`config.mk`:
```
export PLATFORM = asap7
export DESIGN_NAME = mul_unit
export DESIGN_NICKNAME = d
export VERILOG_FILES = /design/src/rtl/mul_pkg.sv /design/src/rtl/flopenr.sv /design/src/rtl/mul_ctrl.sv /design/src/rtl/mul_unit.sv
export SDC_FILE = /design/constraint.sdc
export NUM_CORES = 1
export LEC_CHECK = 0
export BUFFER_PORTS_ARGS = -buffer_cell BUFx2_ASAP7_75t_R
export CAP_MARGIN = 20
export CORE_MARGIN = 1.5
export CORE_UTILIZATION = 40
export CORNER = TC
export CTS_CLUSTER_DIAMETER = 50
export DETAILED_ROUTE_END_ITERATION = 10
export HOLD_SLACK_MARGIN = 3.0
export SYNTH_ARGS = -nofsm -noshare
export SYNTH_HDL_FRONTEND = slang
export SYNTH_SLANG_ARGS = --single-unit
export TNS_END_PERCENT = 100
```
`constraint.sdc`:
```
# times in ps, capacitances in fF
create_clock -name clk -period 740 [get_ports clk]
set_clock_uncertainty 15 [all_clocks]
set_input_delay 0 -clock clk [delete_from_list [all_inputs] [get_ports clk]]
set_output_delay 0 -clock clk [all_outputs]
set_load 1 [all_outputs]
```
`src/rtl/mul_pkg.sv`:
```
// Shared encodings for the iterative multiplier: operation selects and FSM states.
package mul_pkg;

    localparam logic [1:0] MUL_OP   = 2'b00;
    localparam logic [1:0] MLA_OP   = 2'b01;
    localparam logic [1:0] UMULL_OP = 2'b10;
    localparam logic [1:0] SMULL_OP = 2'b11;

    typedef enum logic [1:0] {
        ST_IDLE = 2'b00,
        ST_CALC = 2'b01,
        ST_FIX  = 2'b10,
        ST_DONE = 2'b11
    } mul_state_e;

    // Long multiplies (UMULL/SMULL) produce a 2*WIDTH result.
    function automatic logic is_long_op(input logic [1:0] op);
        return op[1];
    endfunction

endpackage

```
`src/rtl/flopenr.sv`:
```
// Resettable flop with enable: synchronous active-high reset clears, en loads d.
module flopenr #(
    parameter int WIDTH = 8
) (
    input  logic             clk,
    input  logic             reset,
    input  logic             en,
    input  logic [WIDTH-1:0] d,
    output logic [WIDTH-1:0] q
);

    // Register with clear-over-load priority.
    always_ff @(posedge clk) begin
        if (reset)   q <= '0;
        else if (en) q <= d;
    end

endmodule

```
`src/rtl/mul_ctrl.sv`:
```
// Multiplier sequencer: IDLE/CALC/FIX/DONE FSM, step counter, pipeline stall and Done.
module mul_ctrl
    import mul_pkg::*;
#(
    parameter int WIDTH = 32
) (
    input  logic clk,
    input  logic reset,
    input  logic StartE,
    input  logic FlushE,
    output logic StallMul,
    output logic Done,
    output logic load_o,    // accept a start: load operands into the datapath
    output logic step_o,    // perform one shift-add step this cycle
    output logic res_en_o   // capture fixed-up results and flags
);

    localparam int CW = $clog2(WIDTH) + 1;

    mul_state_e    state_q, state_d;
    logic [CW-1:0] cnt_q, cnt_d;

    // State and step counter registers.
    always_ff @(posedge clk) begin
        if (reset) begin
            state_q <= ST_IDLE;
            cnt_q   <= '0;
        end else begin
            state_q <= state_d;
            cnt_q   <= cnt_d;
        end
    end

    // Next-state, counter and handshake decode.
    always_comb begin
        state_d  = state_q;
        cnt_d    = cnt_q;
        StallMul = 1'b0;
        Done     = 1'b0;
        load_o   = 1'b0;
        step_o   = 1'b0;
        res_en_o = 1'b0;
        unique case (state_q)
            ST_IDLE: begin
                if (StartE && !FlushE) begin
                    StallMul = 1'b1;
                    load_o   = 1'b1;
                    cnt_d    = '0;
                    state_d  = ST_CALC;
                end
            end
            ST_CALC: begin
                StallMul = 1'b1;
                if (FlushE) begin
                    state_d = ST_IDLE;
                end else begin
                    step_o = 1'b1;
                    cnt_d  = cnt_q + 1'b1;
                    if (cnt_q == CW'(WIDTH - 1)) state_d = ST_FIX;
                end
            end
            ST_FIX: begin
                StallMul = 1'b1;
                if (FlushE) begin
                    state_d = ST_IDLE;
                end else begin
                    res_en_o = 1'b1;
                    state_d  = ST_DONE;
                end
            end
            ST_DONE: begin
                // StartE here still belongs to the finishing instruction.
                Done    = 1'b1;
                state_d = ST_IDLE;
            end
            default: state_d = ST_IDLE;
        endcase
    end

endmodule

```
`src/rtl/mul_unit.sv`:
```
// Execute-stage iterative multiplier (MUL/MLA/UMULL/SMULL): radix-2 shift-add
// datapath, SMULL sign fix, MLA accumulate and NZCV flag generation.
module mul_unit
    import mul_pkg::*;
#(
    parameter int WIDTH = 32
) (
    input  logic             clk,
    input  logic             reset,
    input  logic             StartE,
    input  logic             FlushE,
    input  logic [1:0]       MulOpE,
    input  logic [WIDTH-1:0] SrcAE,
    input  logic [WIDTH-1:0] SrcBE,
    input  logic [WIDTH-1:0] SrcCE,
    output logic             StallMul,
    output logic             Done,
    output logic [WIDTH-1:0] ResultLo,
    output logic [WIDTH-1:0] ResultHi,
    output logic [3:0]       ALUFlags
);

    logic load, step, res_en;

    logic [2*WIDTH-1:0] mcand_q, mcand_d, acc_q, acc_d;
    logic [WIDTH-1:0]   mplier_q, mplier_d;
    logic               sign_q, sign_d;
    logic [1:0]         op_q, op_d;

    logic [WIDTH-1:0]   a_mag, b_mag;
    logic [2*WIDTH-1:0] prod;
    logic [WIDTH-1:0]   lo_d, hi_d;
    logic [3:0]         flags_d;
    logic               is_smull;

    mul_ctrl #(.WIDTH(WIDTH)) u_ctrl (
        .clk      (clk),
        .reset    (reset),
        .StartE   (StartE),
        .FlushE   (FlushE),
        .StallMul (StallMul),
        .Done     (Done),
        .load_o   (load),
        .step_o   (step),
        .res_en_o (res_en)
    );

    // Operand magnitudes: SMULL multiplies unsigned magnitudes and fixes the sign later.
    always_comb begin
        is_smull = (MulOpE == SMULL_OP);
        a_mag    = (is_smull && SrcAE[WIDTH-1]) ? -SrcAE : SrcAE;
        b_mag    = (is_smull && SrcBE[WIDTH-1]) ? -SrcBE : SrcBE;
    end

    // Shift-add next state: load on start, one conditional add and shift per step.
    always_comb begin
        mcand_d  = mcand_q;
        mplier_d = mplier_q;
        acc_d    = acc_q;
        sign_d   = sign_q;
        op_d     = op_q;
        if (load) begin
            mcand_d  = {{WIDTH{1'b0}}, a_mag};
            mplier_d = b_mag;
            acc_d    = '0;
            sign_d   = is_smull & (SrcAE[WIDTH-1] ^ SrcBE[WIDTH-1]);
            op_d     = MulOpE;
        end else if (step) begin
            if (mplier_q[0]) acc_d = acc_q + mcand_q;
            mcand_d  = mcand_q << 1;
            mplier_d = mplier_q >> 1;
        end
    end

    // Datapath registers.
    always_ff @(posedge clk) begin
        if (reset) begin
            mcand_q  <= '0;
            mplier_q <= '0;
            acc_q    <= '0;
            sign_q   <= 1'b0;
            op_q     <= '0;
        end else begin
            mcand_q  <= mcand_d;
            mplier_q <= mplier_d;
            acc_q    <= acc_d;
            sign_q   <= sign_d;
            op_q     <= op_d;
        end
    end

    // FIX-stage result shaping and flags; SrcCE is still held by the stall here.
    always_comb begin
        prod = sign_q ? -acc_q : acc_q;
        lo_d = prod[WIDTH-1:0];
        if (op_q == MLA_OP) lo_d = lo_d + SrcCE;
        hi_d = is_long_op(op_q) ? prod[2*WIDTH-1:WIDTH] : '0;
        flags_d[3] = is_long_op(op_q) ? hi_d[WIDTH-1] : lo_d[WIDTH-1];
        flags_d[2] = is_long_op(op_q) ? ~|{hi_d, lo_d} : ~|lo_d;
        flags_d[1] = 1'b0;
        flags_d[0] = 1'b0;
    end

    flopenr #(.WIDTH(WIDTH)) u_lo_reg (
        .clk(clk), .reset(reset), .en(res_en), .d(lo_d), .q(ResultLo)
    );

    flopenr #(.WIDTH(WIDTH)) u_hi_reg (
        .clk(clk), .reset(reset), .en(res_en), .d(hi_d), .q(ResultHi)
    );

    flopenr #(.WIDTH(4)) u_flag_reg (
        .clk(clk), .reset(reset), .en(res_en), .d(flags_d), .q(ALUFlags)
    );

endmodule
```
=== After elaboration in Yosys (flattened, before gate mapping) ===
Cells that the tools add are included.

* Register bits after elaboration: 237
* Latch bits: 0
* RAM bits: 0
* Bits in read-only memories: 0
* Bits of input ports: 102
* Output and inout bits: 70
* Memories: 0

* Add/sub/neg operators: 6
* Multipliers: 0
* Divide/modulo/power cells: 0
* $lt $le $gt $ge: 0
* Equality and inequality tests: 9
* Shift operators: 0
* Multiplexer cells: 26
* Bitwise gates (word level): 2
* Reductions and logical operators: 16

{| class="wikitable"
|+ Operator list
! cell !! number
|-
| $mux 32 || 8
|-
| $add 64x64->64 || 1
|-
| $mux 64 || 1
|-
| $neg 32->32 || 2
|-
| $neg 64->64 || 1
|-
| $reduce_or 64->1 || 1
|-
| $add 32x32->32 || 1
|-
| $reduce_or 32->1 || 1
|-
| $mux 6 || 2
|-
| $pmux 6 s2 || 1
|-
| $mux 1 || 8
|-
| $mux 2 || 4
|-
| $pmux 2 s4 || 1
|-
| $add 6x1->6 const B || 1
|-
| $eq 2x2->1 const B || 3
|-
| $eq 6x5->1 const B || 1
|-
| $eq 2x1->1 const B || 2
|-
| $reduce_and 2->1 || 2
|-
| $reduce_bool 2->1 || 2
|-
| $reduce_or 2->1 || 2
|-
| $logic_and 1x1->1 || 3
|-
| $logic_not 1->1 || 3
|-
| $ne 3x2->1 const B || 1
|-
| $reduce_and 3->1 || 1
|-
| other kinds (6) || 6
|}

=== Longest topological paths before layout ===
Gate-level depths: netlist of run 1.

* Depth in word-level cells: 7
* Depth in mapped cells: 16
* Mapped depth without buffers: 15

=== Cells and area by module ===
Synthesis of run 1 repeated with hierarchy kept, for this count alone.

* Cell total of the unflattened synthesis: 3,063
* Area total of the unflattened synthesis: 365.710 um2

{| class="wikitable"
|+ Modules (own cells, without submodules)
! module !! times used !! cells an instance !! area each (um2)
|-
| mul_unit || 1 || 2,647 || 312.406
|-
| flopenr (u_hi_reg ...) || 2 || 171 || 22.016
|-
| mul_ctrl || 1 || 53 || 6.619
|-
| flopenr (u_flag_reg) || 1 || 21 || 2.654
|}

=== Worst setup path before layout of run 1 ===
Ideal clock, no wire load.

* Path type: reg-to-reg
* Start: reg acc_q[0]
* End: reg u_flag_reg.q[2]
* Arrival: 584.4 ps
* Path slack: 123.6 ps
* Stages on the path, launching flop included: 16
* Path buffers: 2
* Clock period less this slack: 616.4 ps
* Cells stage by stage: DFFHQNx1 BUFx2 AND5x2 BUFx2 AND4x1 AND5x1 AO21x1 XOR2x2 NAND2x1 AND4x1 AND5x1 AND5x1 AND5x1 AND5x1 AND5x1 AO21x2

* Cells in the longest elaborated chain, start to end: 7
* Elaborated cells between the ends (all ways): 10
* Those cells by class: 2 x add/sub; 4 x mux; 4 x reduce/logical

{| class="wikitable"
|+ Ends and longest elaborated chain
! item !! RTL line !! text
|-
| start, declared || mul_unit.sv:25 || <nowiki>logic [2*WIDTH-1:0] mcand_q, mcand_d, acc_q, acc_d;</nowiki>
|-
| start signal, assigned || mul_unit.sv:80 || <nowiki>acc_q <= '0;</nowiki>
|-
| start signal, assigned || mul_unit.sv:86 || <nowiki>acc_q <= acc_d;</nowiki>
|-
| $neg 64->64 || mul_unit.sv:94 || <nowiki>prod = sign_q ? -acc_q : acc_q;</nowiki>
|-
| $mux 64 * || mul_unit.sv:94 ||
|-
| $add 32x32->32 || mul_unit.sv:96 || <nowiki>if (op_q == MLA_OP) lo_d = lo_d + SrcCE;</nowiki>
|-
| $mux 32 || mul_unit.sv:96 ||
|-
| $reduce_or 64->1 / $reduce_or 32->1 (equally long branches) || mul_unit.sv:99 || <nowiki>flags_d[2] = is_long_op(op_q) ? ~|{hi_d, lo_d} : ~|lo_d;</nowiki>
|-
| $logic_not 1->1 || mul_unit.sv:99 ||
|-
| $mux 1 * || mul_unit.sv:99 ||
|-
| end signal, assigned || flopenr.sv:14 || <nowiki>if (reset) q <= '0;</nowiki>
|-
| end signal, assigned || flopenr.sv:15 || <nowiki>else if (en) q <= d;</nowiki>
|-
| end, declared || flopenr.sv:9 || <nowiki>output logic [WIDTH-1:0] q</nowiki>
|}

Every way passes the cells marked *; elsewhere a longest branch is shown, timed or not.
A chain may end at the register's enable or synchronous reset.

=== Worst setup path after layout of run 1 ===
* Start: reg sign_q
* End: reg u_flag_reg.q[2]

* Cells in the longest elaborated chain, start to end: 6
* Elaborated cells between the ends (all ways): 9
* Those cells by class: 1 x add/sub; 4 x mux; 4 x reduce/logical

{| class="wikitable"
|+ Ends and longest elaborated chain
! item !! RTL line !! text
|-
| start, declared || mul_unit.sv:27 || <nowiki>logic sign_q, sign_d;</nowiki>
|-
| start signal, assigned || mul_unit.sv:87 || <nowiki>sign_q <= sign_d;</nowiki>
|-
| $mux 64 * || mul_unit.sv:94 ||
|-
| $add 32x32->32 || mul_unit.sv:96 ||
|-
| $mux 32 || mul_unit.sv:96 ||
|-
| $reduce_or 64->1 / $reduce_or 32->1 (equally long branches) || mul_unit.sv:99 ||
|-
| $logic_not 1->1 || mul_unit.sv:99 ||
|-
| $mux 1 * || mul_unit.sv:99 ||
|}

Marked as above.

==> summary.md, run 1 <==
| Metric | Value |
|---|---|
| Worst r2r path cells | 16 |
| Clock latency on the worst-skew pair | 92 ps |
| CP Cell Sequence | BUFx10, INVx1, BUFx3, AND3x1, OR3x1, OR3x1, XNOR2x2, AND4x1, AO221x1, AO221x1, AND2x2, AND5x1, AND5x1, AND5x1, AO21x2, BUFx2 |
| First-pass GRT wire length | 13.3 mm |
| Flop2flop setup slack | 1 ps |
| Fmax | 1350 MHz |
| Power per standard cell area | 2440 mW/mm² |
| Ports | 172 |
| # Post-CTS Setup Buffers | 0 |
| Maxcap violations | 0 |
| Simple-gate share of the synthesized area | 29.7% |
| Chip width | 32.4 µm |
| CTS Buffer Depth | 3 |
| Avg Cell Area, Syn | 0.118 µm² |
| Main synth FF type | DFFHQNx1 |
| Adder-cell share of the synthesized area | 4.37% |
| Setup TNS | 0 ps |
| Lkg Pwr | 0.400 µW |
| Hold Path End | u_lo_reg.q[27] |
| Clk slew on worst S/H paths | 17 ps |
| Worst hold path depth | 7 |
| Hold Startpoint | SrcCE[27] |
| GRT Total Usage | 9.64% |
| Final WL | 8.73 mm |
| DR iter-0 viols | 683 |
| Cells after Synth | 2918 |
| Slew @ Worst Pin | 252 ps |
| Minimum clock period | 739 ps |
| Reg2reg start | sign_q |
| Hold WC Path Type | input port to flop |
| Main combinational cell family by area after synthesis | simple AND/OR/NAND/NOR gates |
| Routability cong. | 0.613 |
| CP max FO | 96 |
| Largest net degree at the start of global routing | 115 |
| Die area | 0.00105 mm² |
| Post-Syn Area | 345 µm² |
| Final Cycle Share | 99.9% |
| Top post-synthesis cells by area | DFFHQNx1 (20%), XNOR2x2 (8.3%), NAND2x1 (6.7%) |
| Async SR Flop Fraction | 0% |
| Final setup vio count | 0 |
| Die height | 32.4 µm |
| Compound-cell area share of the yosys netlist | 24.2% |
| Reg2reg end | u_flag_reg.q[2] |
| Syn. warnings | 1 |
| Ant diodes | 0 |
| Distinct cells, synth | 44 |
| Crit path capture type | flop |
| WP data required | 798 ps |
| Clk root buf | BUFx8 |
| Setup Crit Path Kind | flop to flop |
| Share of the synthesized area in the top cell type | 20.0% |
| H-Tree Depth | 1 |
| Share of cells above drive strength 1 | 49.1% |
| Max-slew violation count | 0 |
| Most common cell after layout, fill and taps aside | BUFx2 |
| Crit path DAT | 797 ps |
| HPWL after DPL | 6.67 mm |
| CP most frequent cell | AND5x1 |
| Placed insts | 3169 |
| Count of non-filler cells in the finished layout | 3522 |
| Part of the Yosys area used for sequential elements | 20.0% |
| Slew headroom | 21.3% |
| Nets | 3345 |
| Area leader, netlist | DFFHQNx1 |
| Gr ovfl total | 0 |
| Drc violations | 0 |
| Commonest non-fill, non-tap cells in the layout | BUFx2 (496), NAND2x1 (263), DFFHQNx1 (236) |
| Row count | 108 |
| Status | finished, final reports clean |
| RSZ-0062 raised after global routing | false |
| Via Count | 28.0k |
| Crit-path slowest cell | INVx1 |
| Vias in the first global route | 24.9k |
| Initial core utilization | 40.4% |
| CTS tree | built |
| CTS buffer count | 16 |
| Max VDD drop | 1.47 mV |
| Antenna-violating nets left | 0 |
| Via density | 7.96 |
| Avg WL per Cell | 2.48 µm |
| XOR/XNOR Fraction of Synth Area | 13.6% |
| Hold Fails Final Rpt | 0 |
| Core box area | 855 µm² |
| #FFs+latches synth | 237 |
| Startpoint Class | flop |
| Port bufs | 169 |
| Max stage delay on crit path | 67 ps |
| Area grow syn2layout | 11.0% |
| Detailed Routing Iterations Pass 1 | 4 |
| Num Clock Sinks | 237 |
## stage by stage
stage | hold WS [ps] | worst slack (ps) | area [µm²] | util [%] | power, µW
after detailed placement | 21.1 | 65.5 | 353 | 41.3 | 596
final | 9.14 | 1.06 | 383 | 44.8 | 937
after global placement | 21.1 | 74.8 | 353 | 41.3 | 594
after global routing | 5.81 | 13.5 | 383 | 44.8 | 961
after CTS | 3.08 | 51.1 | 383 | 44.8 | 939
after floorplan | -4.59 | 124 | 346 | - | 568
## state kept, by name, indices dropped and copies added (netlist names)
register	count
sign_q	1
u_hi_reg.q	32
mcand_q	64
acc_q	64
u_ctrl.state_q	2
u_flag_reg.q	2
u_lo_reg.q	32
op_q	2
mplier_q	32
u_ctrl.cnt_q	6
## where the power goes
group	switching, µW	leakage, µW	total (µW)	internal (µW)
registers	17.1	0.0523	412	395
clock network	150	0.00963	315	165
logic	96.3	0.338	209	112
## worst max-delay path, delay by kind of cell, from the launching register on
kind	cells	cell delay [ps]
flip-flops	1	66
buffers and inverters	4	167
XOR/XNOR	1	48
AND/OR/NAND/NOR	8	288
AO/OA/AOI/OAI	3	90
## worst max-delay path by stage
stage,end,start,slack (ps)
global placement,u_flag_reg.q[2],sign_q,75
floorplan,u_flag_reg.q[2],acc_q[0],124
finish,u_flag_reg.q[2],sign_q,1
detailed placement,u_flag_reg.q[2],sign_q,65
CTS,u_flag_reg.q[2],sign_q,51
global route,u_flag_reg.q[2],sign_q,14
## cell usage after synthesis (84+ instances only)
| cell type | n |
|---|---|
| AND2x2 | 178 |
| AND3x1 | 171 |
| AND4x1 | 84 |
| AO21x1 | 123 |
| BUFx2 | 238 |
| DFFHQNx1 | 237 |
| INVx1 | 215 |
| MAJx2 | 112 |
| NAND2x1 | 263 |
| OA211x2 | 155 |
| OA21x2 | 115 |
| OAI21x1 | 106 |
| OR2x2 | 103 |
| OR3x1 | 154 |
| XNOR2x2 | 179 |
| XOR2x2 | 111 |
## area by class of cell
type	instances	area, µm²
Tie cell	2	0.0875
Clock buffer	21	5.60
Tap cell	271	7.90
Inverter	215	9.42
Clock inverter	7	1.15
Sequential cell	237	69.1
Timing Repair Buffer	557	41.9
Multi-Input combinational cell	2212	248
Fill cell	4194	472
## cell families after synthesis
kind of cell               count (synthesis)
AOI/OAI and AO/OA                        689
xor gates and xnor gates                 292
adders and majority gates                114
buffers and inverters                    468
DFF                                      237
other                                      1
and+or+nand+nor                         1117
## timing repair
| action | CTS | global route |
|---|---|---|
| hold buffers | 325 | 0 |
| gates resized for setup | 0 | 0 |
| endpoints found under the hold margin | 100 | 0 |
## metal layers
| metal | track usage [%] | wire length, µm | part of all wire [%] |
|---|---|---|---|
| M7 | 0.0425 | 4 | 0.046 |
| M6 | 0 | 0 | 0 |
| M5 | 1.32 | 173 | 2.0 |
| M4 | 1.75 | 810 | 9.3 |
| M3 | 19.3 | 4120 | 47 |
| M2 | 24.3 | 3620 | 41 |
No activity file was read; power rests on OpenSTA's default activity.
==> run 2, diff against run 1 <==
==> constraint.sdc (replaced) <==
# times in ps, capacitances in fF
create_clock -name clk -period 740 [get_ports clk]
set_clock_uncertainty 15 [all_clocks]
set_input_delay 37 -clock clk [delete_from_list [all_inputs] [get_ports clk]]
set_output_delay 37 -clock clk [all_outputs]
set_load 1 [all_outputs]
==> run 2 against run 1 <==
Compared with the run above:
- wire length shrank 2.8%
- worst hold slack gained 1.1 ps
- sequential power is essentially flat
- die area is the same
- combinational power shrank 11%
- final area shrank 3.2%
- global-route usage shrank 0.28 points
- largest power group unchanged
==> summary.md, run 2 (synthesis gave the netlist of run 1 again) <==
| Metric | Value |
|---|---|
| Lkg Pwr | 0.388 µW (-3.0%) |
| Flop2flop setup slack | 27 ps (+26 ps) |
| CTS buffer count | 17 (+1) |
| Core box area | 855 µm² (unchanged) |
| Slew headroom | 21.9% (+0.60 points) |
| CP bufs+invs | 3 (-1) |
| Num Clock Sinks | 237 (unchanged) |
| Net Switching | 259 µW (-1.9%) |
| Routability cong. | 0.605 (-1.3%) |
| Slew @ Worst Pin | 250 ps (-1.91 ps) |
| Port bufs | 169 (unchanged) |
| Commonest non-fill, non-tap cells in the layout | BUFx2 (314), NAND2x1 (263), DFFHQNx1 (236) |
| Share of cells above drive strength 1 | 46.1% (-3.0 points) |
| WP depth | 15 (-1) |
| Avg WL per Cell | 2.54 µm (+2.5%) |
| Setup Crit Path Kind | flop to flop |
| First-pass GRT wire length | 12.9 mm (-3.1%) |
| Crit path DAT | 771 ps (-26 ps) |
| Antenna-violating nets left | 0 (unchanged) |
| WP data required | 799 ps (about the same) |
| Chip width | 32.4 µm (unchanged) |
| CP max FO | 56 (-42%) |
| Crit path capture type | flop |
| Ports | 172 (unchanged) |
| Detailed Routing Iterations Pass 1 | 4 (unchanged) |
| Status | finished, final reports clean |
| Wire length on M2 | 3.58 mm (-1.0%) |
| H-Tree Depth | 1 (unchanged) |
| Most common cell after layout, fill and taps aside | BUFx2 |
| Worst setup path endpoint | u_flag_reg.q[2] |
| GRT Total Usage | 9.36% (-0.28 points) |
| Ant diodes | 0 (unchanged) |
| CP most frequent cell | AND5x1 |
| Net Sw Frac | 27.1% (-1.0 points) |
| Clock latency on the worst-skew pair | 93 ps (about the same) |
| Fmax | 1400 MHz (+3.7%) |
| Setup TNS | 0 ps (unchanged) |
| Max-slew violation count | 0 (unchanged) |
| Max VDD drop | 1.52 mV (+3.5%) |
| Worst setup path start | sign_q |
| Biggest regs | acc_q x64, mcand_q x64 |
| CP delay by family, top | simple AND/OR/NAND/NOR gates |
| Final WL | 8.49 mm (-2.8%) |
| Die area | 0.00105 mm² (unchanged) |
| Hold WC Path Type | input port to flop |
| Power per standard cell area | 2570 mW/mm² (+5.2%) |
| Drc violations | 0 (unchanged) |
| Clock power frac | 37.2% (+3.5 points) |
| Die height | 32.4 µm (unchanged) |
| Sequential share of power | 43.3% (-0.7 points) |
| Max stage delay on crit path | 69 ps (+2 ps) |
| Gr ovfl total | 0 (unchanged) |
| Nets | 3163 (-5.4%) |
| Minimum clock period | 713 ps (-26.2 ps) |
| Startpoint Class | flop |
| Vias in the first global route | 24.0k (-3.9%) |
| Comb power frac | 19.5% (-2.8 points) |
| CTS Buffer Depth | 3 (unchanged) |
| Area grow syn2layout | 7.42% |
| Clk slew on worst S/H paths | 15 ps (-2 ps) |
| Internal power | 694 µW (+3.3%) |
| DR iter-0 viols | 637 (-6.7%) |
| Clk root buf | BUFx8 |
| Final setup vio count | 0 (unchanged) |
| M4 Wirelength | 753 µm (-7.0%) |
| Via density | 8.10 (+1.8%) |
| Routed wl M3 | 3.93 mm (-4.5%) |
| Final Cycle Share | 96.3% (-3.5 points) |
| CTS tree | built |
| Register Area | 69.1 µm² (unchanged) |
| HPWL after DPL | 6.65 mm (-0.22%) |
| Crit-path slowest cell | DFFHQNx3 |
| Hold Slack | 10.2 ps (+1.10 ps) |
| Maxcap violations | 0 (unchanged) |
| Multi-input gate area | 248 µm² (unchanged) |
| Reg2reg end | u_flag_reg.q[2] |
| Reg2reg start | sign_q |
| RSZ-0062 raised after global routing | false |
| CP Cell Sequence | BUFx6f, INVx1, BUFx3, AND3x1, OR3x1, OR3x1, XNOR2x2, AND4x1, AO221x1, AO221x1, AND2x2, AND5x1, AND5x1, AND5x1, AO21x2 |
| Hold Startpoint | SrcAE[2] |
| Row count | 108 (unchanged) |
| Largest net degree at the start of global routing | 109 (-5.2%) |
| Via Count | 27.1k (-3.4%) |
| # fillers | 4266 (+1.7%) |
| Worst r2r path cells | 15 (-1) |
| Hold Fails Final Rpt | 0 (unchanged) |
| Initial core utilization | 40.4% (unchanged) |
run 2: changes by cell type in the layout (fill, tap and decap cells not counted), sizes merged:
| cell | delta |
|---|---|
| BUF | -179 |
| CKINVDC | -2 |
run 2: repair_timing:
action | CTS | global route
hold endpoints to repair | 71 | 0
hold buffers | 144 | 0
setup buffers | 0 | 0
resized for setup | 0 | 0
run 2: final cells by class:
type | instances | area share [%]
well taps | 271 | 2.13
clock buffers | 25 | 1.87
clock inverters | 5 | 0.161
multi-input cells | 2212 | 66.9
tie cells | 2 | 0.0236
repair buffers | 374 | 7.76
flip-flops and latches | 237 | 18.6
inverters | 215 | 2.54
run 2: power by group through the flow:
stage                     Clock [µW]  Combinational, µW  Sequential [µW]
after floorplan                    0                154              415
after global placement             0                169              425
after detailed placement           0                170              425
after CTS                        359                185              413
after global routing             371                194              413
final                            355                186              413
run 2: worst min-delay path, delay by kind of cell:
kind                      cells  cell delay, ps
buffers and inverters         2              33
and+or+nand+nor               1              18
AOI/OAI and AO/OA             1              18
xor gates and xnor gates      1              26
run 2: stage by stage:
step | util (%) | cells | setup slack [ps] | area, µm² | power (µW)
CTS | 43.4 | 3341 | 72.2 | 371 | 957
global placement | 41.3 | 3167 | 78.6 | 353 | 594
global route | 43.4 | 3341 | 45.4 | 371 | 977
floorplan | - | 2919 | 124 | 346 | 568
detailed placement | 41.3 | 3167 | 71.1 | 353 | 595
finish | 43.4 | 3341 | 27.2 | 371 | 954
run 2: routing by layer:
metal | share of wire (%) | up-vias | track usage, %
M7 | 0 | - | 0
M6 | 0 | 0 | 0
M5 | 2.5 | 4 | 1.59
M4 | 8.9 | 109 | 1.67
M3 | 46 | 1473 | 18.3
M2 | 42 | 15000 | 23.9
M1 | - | 10500 | -
run 2: how the worst min path moves through the flow:
stage	end	cells after the start
final	mcand_q[2]	5
after global routing	mplier_q[16]	5
after CTS	mcand_q[12]	5
after detailed placement	u_lo_reg.q[3]	1
after global placement	u_lo_reg.q[27]	1
after floorplan	mcand_q[31]	1
==> run 3, diff against run 2 <==
==> constraint.sdc (replaced) <==
# times in ps, capacitances in fF
create_clock -name clk -period 740 [get_ports clk]
set_clock_uncertainty 15 [all_clocks]
set_input_delay 148 -clock clk [delete_from_list [all_inputs] [get_ports clk]]
set_output_delay 148 -clock clk [all_outputs]
set_load 1 [all_outputs]
==> run 3 against run 2 <==
Compared with the run above:
- combinational power down 8%
- register-to-register slack better by 24 ps
- largest power group unchanged
- critical path type unchanged
- largest cell class unchanged
- worst setup slack improved by 24 ps
==> summary.md, run 3 (synthesis gave the netlist of run 1 again) <==
| Metric | Value |
|---|---|
| Clk root buf | BUFx8 |
| Wire length on M2 | 3.54 mm (-1.2%) |
| Row count | 108 (unchanged) |
| Net Sw Frac | 28.2% (+1.1 points) |
| Biggest regs | acc_q x64, mcand_q x64 |
| Routability cong. | 0.612 (+1.2%) |
| Die height | 32.4 µm (unchanged) |
| Num Clock Sinks | 237 (unchanged) |
| Share of cells above drive strength 1 | 43.6% (-2.5 points) |
| Largest net degree at the start of global routing | 95 (-13%) |
| Commonest non-fill, non-tap cells in the layout | NAND2x1 (263), DFFHQNx1 (236), INVx1 (214) |
| Die area | 0.00105 mm² (unchanged) |
| Setup Crit Path Kind | flop to flop |
| Ant diodes | 0 (unchanged) |
| Sequential share of power | 45.6% (+2.3 points) |
| Avg WL per Cell | 2.60 µm (+2.2%) |
| Final setup vio count | 0 (unchanged) |
| Setup TNS | 0 ps (unchanged) |
| WP data required | 797 ps (-2 ps) |
| Max VDD drop | 1.37 mV (-10%) |
| Power per standard cell area | 2510 mW/mm² (-2.4%) |
| Startpoint Class | flop |
| Most common cell after layout, fill and taps aside | NAND2x1 |
| Minimum clock period | 689 ps (-23.9 ps) |
| Slew @ Worst Pin | 250 ps (+0.425 ps) |
| Crit path capture type | flop |
| # fillers | 4265 (-0.023%) |
| Drc violations | 0 (unchanged) |
| Detailed Routing Iterations Pass 1 | 4 (unchanged) |
| Hold WC Path Type | flop to flop |
| Core box area | 855 µm² (unchanged) |
| CTS tree | built |
| PostCTS Resize Cnt | 0 (unchanged) |
| Via density | 8.19 (+1.1%) |
| RSZ-0062 raised after global routing | false |
| Port bufs | 169 (unchanged) |
| HPWL after DPL | 6.66 mm (+0.17%) |
| Clock power frac | 35.3% (-1.9 points) |
| Area grow syn2layout | 4.36% |
| Via Count | 26.2k (-3.0%) |
| Vias in the first global route | 22.9k (-4.5%) |
| Ports | 172 (unchanged) |
| Initial core utilization | 40.4% (unchanged) |
| Gr ovfl total | 0 (unchanged) |
| First-pass GRT wire length | 12.5 mm (-3.0%) |
| Nets | 3026 (-4.3%) |
| Post-Layout Inst Area | 361 µm² (-2.9%) |
| GRT Total Usage | 9.15% (-0.21 points) |
| Status | finished, final reports clean |
| Fmax | 1450 MHz (+3.5%) |
| Antenna-violating nets left | 0 (unchanged) |
| DR iter-0 viols | 608 (-4.6%) |
| Lkg Pwr | 0.377 µW (-2.9%) |
| Hold buffers post-CTS | 0 (-100%) |
| Clock latency on the worst-skew pair | 92 ps (-2 ps) |
| Register Area | 69.1 µm² (unchanged) |
| Final WL | 8.32 mm (-2.0%) |
| Hold Fails Final Rpt | 0 (unchanged) |
| Net Switching | 255 µW (-1.5%) |
| Clk slew on worst S/H paths | 18 ps (+3 ps) |
| Chip width | 32.4 µm (unchanged) |
| Comb power frac | 19.0% (-0.5 points) |
| Placed Area | 354 µm² (+0.16%) |
| Maxcap violations | 0 (unchanged) |
| H-Tree Depth | 1 (unchanged) |
| # Post-CTS Setup Buffers | 0 (unchanged) |
| Routed wl M3 | 3.78 mm (-4.0%) |
| Final Cycle Share | 93.1% (-3.2 points) |
| Crit path DAT | 746 ps (-25 ps) |
| Multi-input gate area | 248 µm² (unchanged) |
| M4 Wirelength | 781 µm (+3.7%) |
| Internal power | 649 µW (-6.6%) |
| Slew headroom | 21.8% (-0.13 points) |
| CP max FO | 54 (-3.6%) |
| Max-slew violation count | 0 (unchanged) |
| CTS Buffer Depth | 3 (unchanged) |
| CTS buffer count | 17 (unchanged) |
## run 3: cell count changes in the layout (fill, tap and decap cells not counted), sizes merged
cell	change
CKINVDC	+2
INV	-1
BUF	-139
## run 3: per-stage QoR
stage          setup slack [ps]  hold WS (ps)  total power, µW  instances  utilization, %
6_report                   51.1          44.6              904       3203            42.2
5_1_grt                    46.1          47.1              927       3203            42.2
4_1_cts                    67.4          45.3              909       3203            42.2
3_5_place_dp               11.9          44.8              596       3174            41.4
3_3_place_gp               15.9          44.0              594       3174            41.4
2_1_floorplan              56.1          41.3              568       2919               -
## run 3: path summary, 6_finish.rpt
| kind | slack, ps | endpoint | from | cells after the start |
|---|---|---|---|---|
| worst max-delay path | 51 | u_flag_reg.q[2] | sign_q | 15 |
| worst min-delay path | 45 | u_lo_reg.q[2] | u_lo_reg.q[2] | 1 |
| worst max register to register | 51 | u_flag_reg.q[2] | sign_q | 15 |
| worst min register to register | 45 | u_lo_reg.q[2] | u_lo_reg.q[2] | 1 |
## run 3: area by class of cell
cell class | instances | share of cell area, %
Tie cell | 2 | 0.0243
Multi-Input combinational cell | 2212 | 68.8
Clock inverter | 6 | 0.320
Sequential cell | 237 | 19.2
Inverter | 215 | 2.61
Timing Repair Buffer | 237 | 5.23
Clock buffer | 23 | 1.60
Tap cell | 271 | 2.19
## run 3: worst max-delay path, stage by stage (launching register included)
cell	delay, ps
DFFHQNx3	74
BUFx6f	33
INVx1	59
BUFx3	41
AND3x1	20
OR3x1	34
OR3x1	53
XNOR2x2	48
AND4x1	41
AO221x1	40
AO221x1	27
AND2x2	20
AND5x1	41
AND5x1	39
AND5x1	41
AO21x2	22
## run 3: per-layer routing
metal	track usage (%)	vias to the layer above	share of wire, %
M4	1.93	133	9.4
M6	0	0	0
M3	17.5	1429	45
M7	0	-	0
M2	23.5	14500	43
M5	1.56	2	2.6
M1	-	10200	-
## run 3: power groups by stage
| stage | Combinational [µW] | Clock (µW) | Sequential [µW] |
|---|---|---|---|
| floorplan | 154 | 0 | 415 |
| global placement | 169 | 0 | 425 |
| detailed placement | 171 | 0 | 425 |
| CTS | 171 | 324 | 413 |
| global route | 179 | 335 | 413 |
| finish | 172 | 320 | 413 |
